File: src/rtl/gf_pkg.sv
// GF(2^8) arithmetic (primitive polynomial 0x11d), alpha power table and the
// syndrome vector type shared by the Reed-Solomon decoder stages.
package gf_pkg;

   localparam int SYMB_WIDTH  = 8;
   localparam int FIELD_ORDER = (1 << SYMB_WIDTH) - 1;
   localparam logic [SYMB_WIDTH:0] PRIM_POLY = 9'h11d;
   localparam int SYND_ROOTS  = 4;

   typedef logic [SYMB_WIDTH-1:0] symb_t;
   typedef symb_t alpha_to_symb_t;
   typedef symb_t synd_vec_t [SYND_ROOTS];

   // Shift-and-add multiply; each shift reduces by the primitive polynomial.
   function automatic symb_t gf_mult(input symb_t a, input symb_t b);
      symb_t p;
      symb_t x;
      p = '0;
      x = a;
      for (int i = 0; i < SYMB_WIDTH; i++) begin
         if (b[i]) p = p ^ x;
         x = x[SYMB_WIDTH-1] ? ((x << 1) ^ PRIM_POLY[SYMB_WIDTH-1:0]) : (x << 1);
      end
      return p;
   endfunction

   function automatic alpha_to_symb_t alpha_to_symb(input int idx);
      alpha_to_symb_t x;
      x = symb_t'(1);
      for (int i = 0; i < idx; i++) x = gf_mult(x, symb_t'(2));
      return x;
   endfunction

   function automatic symb_t alpha_pow(input int e);
      int idx;
      idx = e % FIELD_ORDER;
      if (idx < 0) idx = idx + FIELD_ORDER;
      return alpha_to_symb(idx);
   endfunction

endpackage

File: src/rtl/rs_synd_cell.sv
// One syndrome root: Horner accumulator acc = acc*alpha^EXP ^ symb, with the
// constant alpha power fixed at elaboration. acc_nxt is the post-update value.
module rs_synd_cell
   import gf_pkg::*;
#(
   parameter int EXP = 1
) (
   input  logic                  clk,
   input  logic                  rstn,
   input  logic                  load,
   input  logic                  en,
   input  logic [SYMB_WIDTH-1:0] symb,
   output logic [SYMB_WIDTH-1:0] acc_nxt
);

   localparam symb_t ALPHA_C = alpha_pow(EXP);

   symb_t acc_q, acc_d;

   always_comb begin
      acc_d = acc_q;
      if (load)    acc_d = symb;
      else if (en) acc_d = gf_mult(acc_q, ALPHA_C) ^ symb;
   end

   assign acc_nxt = acc_d;

   // NOTE: state flops use non-blocking assignments so every register samples pre-edge values.
   always_ff @(posedge clk) begin
      if (!rstn) acc_q <= '0;
      else       acc_q <= acc_d;
   end

endmodule

File: src/rtl/rs_syndrome.sv
// RS decoder front stage: ROOTS_NUM Horner syndromes, handed off over valid/ready.
// Define RS_SYND_LEN_CHK_EN to add the codeword length check (synd_len_err).
module rs_syndrome
   import gf_pkg::*;
#(
   parameter int ROOTS_NUM = SYND_ROOTS,
   parameter int FCR       = 1
`ifdef RS_SYND_LEN_CHK_EN
   , parameter int N_LEN   = 255
`endif
) (
   input  logic                            clk,
   input  logic                            rstn,
   input  logic                            s_valid,
   output logic                            s_ready,
   input  logic [SYMB_WIDTH-1:0]           s_symb,
   input  logic                            s_sop,
   input  logic                            s_eop,
   output logic                            synd_valid,
   input  logic                            synd_ready,
   output logic [ROOTS_NUM*SYMB_WIDTH-1:0] synd,
   output logic                            synd_zero
`ifdef RS_SYND_LEN_CHK_EN
   , output logic                          synd_len_err
`endif
);

   typedef enum logic [1:0] {ST_IDLE, ST_ACCUM, ST_HOLD} state_t;

   state_t state_q, state_d;
   logic   accept, load, en, frame_end, all_zero;
   logic [SYMB_WIDTH-1:0]           acc_nxt [ROOTS_NUM];
   logic [ROOTS_NUM*SYMB_WIDTH-1:0] synd_q, synd_d;
   logic                            zero_q, zero_d;

   assign s_ready   = rstn && (state_q != ST_HOLD);
   assign accept    = s_valid && s_ready;
   // A sop beat (re)starts a frame in IDLE or ACCUM; non-sop beats in IDLE are dropped.
   assign load      = accept && s_sop;
   assign en        = accept && !s_sop && (state_q == ST_ACCUM);
   assign frame_end = accept && s_eop && (s_sop || (state_q == ST_ACCUM));

   for (genvar j = 0; j < ROOTS_NUM; j++) begin : g_cell
      rs_synd_cell #(.EXP(FCR + j)) u_cell (
         .clk     (clk),
         .rstn    (rstn),
         .load    (load),
         .en      (en),
         .symb    (s_symb),
         .acc_nxt (acc_nxt[j])
      );
   end

   always_comb begin
      state_d = state_q;
      case (state_q)
         ST_IDLE:  if (load)       state_d = s_eop ? ST_HOLD : ST_ACCUM;
         ST_ACCUM: if (frame_end)  state_d = ST_HOLD;
         ST_HOLD:  if (synd_ready) state_d = ST_IDLE;
         default:                  state_d = ST_IDLE;
      endcase
   end

   always_comb begin
      synd_d   = synd_q;
      zero_d   = zero_q;
      all_zero = 1'b1;
      for (int j = 0; j < ROOTS_NUM; j++) begin
         if (acc_nxt[j] != '0) all_zero = 1'b0;
      end
      if (frame_end) begin
         for (int j = 0; j < ROOTS_NUM; j++) synd_d[j*SYMB_WIDTH +: SYMB_WIDTH] = acc_nxt[j];
         zero_d = all_zero;
      end
   end

   always_ff @(posedge clk) begin
      if (!rstn) begin
         state_q <= ST_IDLE;
         synd_q  <= '0;
         zero_q  <= 1'b0;
      end else begin
         state_q <= state_d;
         synd_q  <= synd_d;
         zero_q  <= zero_d;
      end
   end

   assign synd_valid = (state_q == ST_HOLD);
   assign synd       = synd_q;
   assign synd_zero  = zero_q;

`ifdef RS_SYND_LEN_CHK_EN
   localparam int LEN_W = $clog2(N_LEN + 1);

   logic [LEN_W-1:0] cnt_q, cnt_d;
   logic             len_err_q, len_err_d;

   // Saturating count; the eop symbol itself is included in the compared count.
   always_comb begin
      cnt_d     = cnt_q;
      len_err_d = len_err_q;
      if (load)                    cnt_d = LEN_W'(1);
      else if (en && (cnt_q != '1)) cnt_d = cnt_q + LEN_W'(1);
      if (frame_end)               len_err_d = (cnt_d != LEN_W'(N_LEN));
   end

   always_ff @(posedge clk) begin
      if (!rstn) begin
         cnt_q     <= '0;
         len_err_q <= 1'b0;
      end else begin
         cnt_q     <= cnt_d;
         len_err_q <= len_err_d;
      end
   end

   assign synd_len_err = len_err_q;
`endif

endmodule
File: config.mk
export PLATFORM = ihp-sg13g2
export DESIGN_NAME = rs_syndrome
export DESIGN_NICKNAME = d
export VERILOG_FILES = /design/src/rtl/gf_pkg.sv /design/src/rtl/rs_synd_cell.sv /design/src/rtl/rs_syndrome.sv
export SDC_FILE = /design/constraint.sdc
export NUM_CORES = 1
export LEC_CHECK = 0
export ABC_AREA = 1
export CORE_MARGIN = 20
export CORE_UTILIZATION = 54
export CTS_BUF_LIST = sg13g2_buf_8
export CTS_CLUSTER_DIAMETER = 80
export DETAILED_ROUTE_END_ITERATION = 16
export DONT_BUFFER_PORTS = 1
export MAX_ROUTING_LAYER = Metal4
export PLACE_DENSITY = 0.72
export SLEW_MARGIN = 20
export SYNTH_ARGS = -nofsm -noshare
export SYNTH_HDL_FRONTEND = slang
export SYNTH_SLANG_ARGS = --single-unit
File: constraint.sdc
create_clock -name clk -period 1.52 [get_ports clk]
set_input_delay 0.152 -clock clk [delete_from_list [all_inputs] [get_ports clk]]
set_output_delay 0.152 -clock clk [all_outputs]
set_load 0.02 [all_outputs]
==> results_dict.tcl, run 1 <==
set metrics [dict create \
    ctsHtreeMaxLevel 4 \
    reg2reg_to "synd_zero" \
    io_buffers 0 \
    via_per_inst 5.44 \
    antenna_found_initial 0 \
    r2r_slack_ns -0.05 \
    p_per_area_nw_per_um2 517 \
    maxCapViolCount 0 \
    final_max_slew_viol_count 0 \
    whs_endpoint "state_q[1]" \
    track_usage_pct 11.6 \
    ctsHoldBuffers 0 \
    start_util_pct 56.8 \
    crit_chain "inv_4 > nand2_2 > nand3_1 > buf_1 > nor2b_2 > buf_2 > buf_1 > nand3_1 > nand2_1 > nor2_1 > nor2_1 > nand2_1 > nor2_1 > nand3_1 > a21oi_1" \
    clock_latency_ns 0.23 \
    first_iter_violations 219 \
    clockBufferDepth 2 \
    netlist_instances 484 \
    grt_pass1_wl_um 22300 \
    root_buffer "buf_8" \
    grt_max_degree 36 \
    die_h_um 155 \
    fp.dieW_um 155 \
    fin_util_pct 66.9 \
    tightest_slew_ns 0.379 \
    min_from "rstn" \
    leakagePower_nw 308 \
    critPathMaxStageDelay_ns 0.22 \
    cts.sinks 67 \
    wl_metal4_um 432 \
    arrival_ns 1.66 \
    critical_path_class "reg2reg" \
    wl_per_cell_um 23.6 \
    hold_viol 0 \
    setup_viol 1 \
    core_um2 12600 \
    holdCritPathClass "in2reg" \
    hpwl_um 11200 \
    failed_checks "max-fanout violations, negative setup slack" \
    synth_area_per_cell_um2 14.8 \
    floorplan.tapcells 0 \
    path_buf_inv 4 \
    synth_area_um2 7140 \
    drt-metal2-wl_um 7630 \
    ys_warn_count 1 \
    firstDrtPassIters 4 \
    placed_area_um2 7700 \
    worstPathRequired_ns 1.62 \
    drc 0 \
    grt.overflow.total 0 \
    end_kind "register" \
    drv_fanout 1 \
    dieArea_um2 24000 \
    nets 610 \
    worst_slack_ns -0.0477 \
    cp_slowest_cell "dfrbpq_2" \
    grt_pass1_vias 3357 \
    fmax_mhz 638 \
    max-slew-margin-rel_pct 84.9 \
    row_count 29 \
    start_kind "register" \
    wl_um 14300 \
    status "complete, but fails checks" \
    placedCellCount 562 \
    finalCriticalPeriod_ns 1.57 \
    drive_gt1_share_pct 13.7 \
    cts_made_buffers 17 \
    wl_metal3_um 6270 \
    rsz0062_at_grt "yes" \
    yosysSeqAreaShare_pct 46.0 \
    fin_crit_sh_pct 103 \
    stdcell_area_um2 8410 \
    reg2reg_depth 15 \
    skew_ns 0.00706 \
    ioPinCount 49 \
    num_vias 3300 \
    ant_nets 0 \
    critPathTopFamily "simple AND/OR/NAND/NOR gates" \
    cts_tree "done" \
    clk_pin_slew_ns 0.03 \
    fin_cells 607 \
    path_max_fanout 4 \
    area_growth_pct 17.8 \
    whs_path_depth 2 \
    ys_ff_latch 67 \
    globalplace.congestion 0.615 \
    peakVddDrop_mv 5.88 \
    ys_types 27 \
    antennaDiodeCount 0 \
    r2r_start "state_q[0]" \
]
-- worst max-delay path by stage --
stage                from        end  slack, ns  depth (start not counted)
2_1_floorplan  state_q[1]  synd_zero       0.21                         13
3_3_place_gp   state_q[1]  synd_zero       0.04                         13
3_5_place_dp   state_q[0]   synd[28]      -0.08                         10
4_1_cts        state_q[1]  synd_zero      0.008                         13
5_1_grt        state_q[0]  synd_zero      -0.14                         15
6_report       state_q[0]  synd_zero      -0.05                         15
-- cell usage in the layout, fill, tap and decap left out --
master	count
nand3b_1	1
nand3_1	10
inv_4	1
buf_8	25
o21ai_1	33
xnor2_1	42
nand4_1	3
nand2_1	85
and2_1	1
nand2_2	10
nor2_1	68
a21o_1	1
buf_2	9
inv_8	1
tiehi	67
a21oi_1	42
dfrbpq_2	2
nor2b_2	8
dfrbpq_1	65
buf_1	43
nor2_2	17
nor2b_1	10
nor3_1	3
inv_2	1
xor2_1	15
buf_4	3
inv_1	35
nor3_2	6
-- cells in the mapped netlist --
cell type,number,area (µm²)
inv_1,22,120
tiehi,1,7.26
dfrbpq_1,67,3280
a21oi_1,42,381
buf_2,9,81.6
and2_1,1,9.07
nand3_1,10,90.7
nand2_2,5,54.4
nor2b_2,7,88.9
nor3_1,3,27.2
inv_8,1,18.1
buf_8,3,70.8
nand2_1,90,653
nor2_2,10,109
buf_4,4,58.1
nand4_1,3,32.7
xor2_1,15,218
inv_2,1,7.26
o21ai_1,33,299
inv_4,1,10.9
a21o_1,1,12.7
nand3b_1,1,12.7
buf_1,20,145
nor2b_1,11,99.8
nor2_1,75,544
nor3_2,6,98.0
xnor2_1,42,610
-- layout make-up --
type / count / area, µm²
Timing Repair Buffer: 63 / 626
Multi-Input combinational cell: 355 / 3390
Fill cell: 622 / 4160
Clock inverter: 13 / 70.8
Tie cell: 67 / 486
Sequential cell: 67 / 3290
Inverter: 25 / 156
Clock buffer: 17 / 401
-- power by group --
part | switching [W] | internal (W) | total (W)
clock | 0.000528 | 0.000838 | 0.00137
combinational | 0.000243 | 0.000180 | 0.000423
sequential | 0.0000673 | 0.00249 | 0.00256
total | 0.000838 | 0.00351 | 0.00435
-- per-stage QoR --
stage	setup WS (ns)	hold slack, ns	total power, W	setup TNS (ns)
after floorplan	0.210	0.292	0.00288	0
after detailed placement	-0.0777	0.266	0.00296	-0.260
after CTS	0.00789	0.0291	0.00434	0
after global placement	0.0448	0.257	0.00295	0
final	-0.0477	0.0134	0.00435	-0.0477
after global routing	-0.143	0.0205	0.00449	-0.159
-- cells by family after synthesis --
| family | after synthesis | synth area share (%) |
|---|---|---|
| other | 1 | 0.102 |
| and+or+nand+nor | 222 | 25.5 |
| DFF | 67 | 46.0 |
| buffers and inverters | 61 | 7.16 |
| AOI/OAI and AO/OA | 76 | 9.71 |
| xor gates and xnor gates | 57 | 11.6 |
-- registers in the layout (all words and copies together) (netlist names) --
| signal | cells |
|---|---|
| g_cell.u_cell.acc_q | 32 |
| state_q | 2 |
| synd | 32 |
| synd_zero | 1 |
-- repair_timing --
item                                    4_1_cts  5_1_grt
pin swaps                                     1        6
endpoints found under the setup margin       11       13
setup buffers                                 3       13
resized for setup                             4       26
-- routing by layer --
metal	vias to the layer above	part of all wire (%)	track usage, %
Metal1	1747	-	-
Metal2	1475	53	21.1
Metal3	78	44	13.2
Metal4	0	3.0	0
Metal5	-	0	-
Power figures use the tool's default switching activity.
==> inputs of run 2 (changes only) <==
Settings changed: CORE_ASPECT_RATIO from default to 1.1, CORE_UTILIZATION 54 to 25, PLACE_DENSITY 0.72 to default.
==> run 2 against run 1 <==
Effect of this change: the run ends with max-fanout violations unresolved; final area is 1.6% lower; core utilization shrank 37 points; global-route usage down 5.2 points; critical path depth down 1; sequential share of layout area rose by 0.62 points; largest power group unchanged.
==> results_dict.tcl, run 2 (synthesis results as in run 1) <==
set metrics [dict create \
    placedCellCount 563 \
    cts.sinks 67 \
    floorplan.tapcells 0 \
    fin_crit_sh_pct 95.9 \
    failed_checks "max-fanout violations" \
    rsz0062_at_grt "yes" \
    r2r_slack_ns 0.06 \
    worstPathRequired_ns 1.63 \
    clockBufferDepth 2 \
    r2r_start "state_q[0]" \
    grt.overflow.total 0 \
    critical_path_class "reg2reg" \
    fmax_mhz 686 \
    fp.dieW_um 201 \
    reg2reg_to "synd_zero" \
    maxCapViolCount 0 \
    n_fill_cell 1918 \
    cts_made_buffers 17 \
    drive_gt1_share_pct 12.9 \
    hpwl_um 11900 \
    reg2reg_depth 14 \
    wl_um 14700 \
    max-slew-margin-rel_pct 87.8 \
    die_h_um 217 \
    status "complete, but fails checks" \
    place_ws_ns 0.00482 \
    whs_endpoint "synd[7]" \
    skew_ns 0.00809 \
    drc 0 \
    clock_latency_ns 0.23 \
    metal4_usage_pct 0 \
    whs_path_depth 2 \
    holdCritPathClass "in2reg" \
    ctsHoldBuffers 0 \
    num_vias 3174 \
    wl_per_cell_um 24.7 \
    globalplace.congestion 0.585 \
    ioPinCount 49 \
    setup_viol 0 \
    grt_max_degree 36 \
    layout.cells.most_common "nand2_1" \
    row_count 46 \
    finalCriticalPeriod_ns 1.46 \
    cts_tree "done" \
    fin_cells 596 \
    grtUsagemetal2_pct 11.6 \
    ant_nets 0 \
    first_iter_violations 111 \
    start_kind "register" \
    final_max_slew_viol_count 0 \
    core_um2 28000 \
    grt_pass1_vias 3205 \
    p_per_area_nw_per_um2 520 \
    top_usage_layer "Metal2" \
    leakagePower_nw 1260 \
    min_from "rstn" \
    nets 599 \
    track_usage_pct 6.41 \
    ctsHtreeMaxLevel 4 \
    dieArea_um2 43700 \
    hold_viol 0 \
    end_kind "register" \
    start_util_pct 25.5 \
    arrival_ns 1.57 \
    layout_common_cells "nand2_1 (85), nor2_1 (70), tiehi (67)" \
    drv_fanout 1 \
    clk_pin_slew_ns 0.03 \
    worst_slack_ns 0.0626 \
    tightest_slew_ns 0.307 \
    io_buffers 0 \
    gr-usage-metal3_pct 7.40 \
    firstDrtPassIters 4 \
    grt_pass1_wl_um 22100 \
    antenna_found_initial 0 \
    peakVddDrop_mv 4.35 \
    root_buffer "buf_8" \
    antennaDiodeCount 0 \
    path_max_fanout 8 \
    via_per_inst 5.33 \
    area_growth_pct 16.0 \
]
-- run 2: layer usage --
metal	vias to the layer above	routed length (µm)
Metal1	1722	-
Metal4	0	235
Metal3	45	6360
Metal5	-	0
Metal2	1407	8150
-- run 2: per-stage QoR --
step / util, % / hold WS [ns] / TNS, ns / area, µm² / total power [W]
after global placement: 27.6 / 0.260 / 0 / 7720 / 0.00297
after floorplan: - / 0.292 / 0 / 7620 / 0.00288
after global routing: 29.6 / 0.0198 / -0.0286 / 8280 / 0.00448
final: 29.6 / 0.0184 / 0 / 8280 / 0.00431
after detailed placement: 27.7 / 0.264 / 0 / 7740 / 0.00297
after CTS: 29.4 / 0.00615 / 0 / 8210 / 0.00434
-- run 2: where the power goes --
part | total (W) | internal (W) | switching, W
combinational | 0.000399 | 0.000170 | 0.000229
clock | 0.00135 | 0.000838 | 0.000511
sequential | 0.00256 | 0.00249 | 0.0000670
-- run 2: cell type report --
class | count | area, µm² | share of cell area [%]
Clock buffer | 17 | 401 | 4.84
Clock inverter | 13 | 70.8 | 0.854
Inverter | 25 | 156 | 1.88
Multi-Input combinational cell | 355 | 3380 | 40.8
Sequential cell | 67 | 3290 | 39.7
Tie cell | 67 | 486 | 5.87
Timing Repair Buffer | 52 | 506 | 6.11
-- run 2: critical path: stages, from the launching register on --
cell	delay, ns
dfrbpq_2	0.21
inv_4	0.04
nand2_2	0.04
nand3_1	0.12
buf_2	0.11
nor2b_2	0.10
buf_8	0.12
nor2b_1	0.04
nor2_1	0.08
nand3_1	0.10
nor2_1	0.07
nand2_1	0.07
nor2_1	0.07
nand3_1	0.09
a21oi_1	0.07
-- run 2: how the worst max path moves through the flow --
| stage | startpoint | to | depth (start not counted) |
|---|---|---|---|
| final | state_q[0] | synd_zero | 14 |
| after global routing | state_q[0] | synd_zero | 13 |
| after CTS | state_q[1] | synd[26] | 12 |
| after detailed placement | state_q[1] | synd[27] | 12 |
| after global placement | state_q[0] | synd_zero | 12 |
| after floorplan | state_q[1] | synd_zero | 13 |
-- run 2: repair_timing --
| action | in CTS | in global routing |
|---|---|---|
| resized for setup | 0 | 16 |
| setup endpoints to repair | 0 | 6 |
| setup buffers | 0 | 3 |
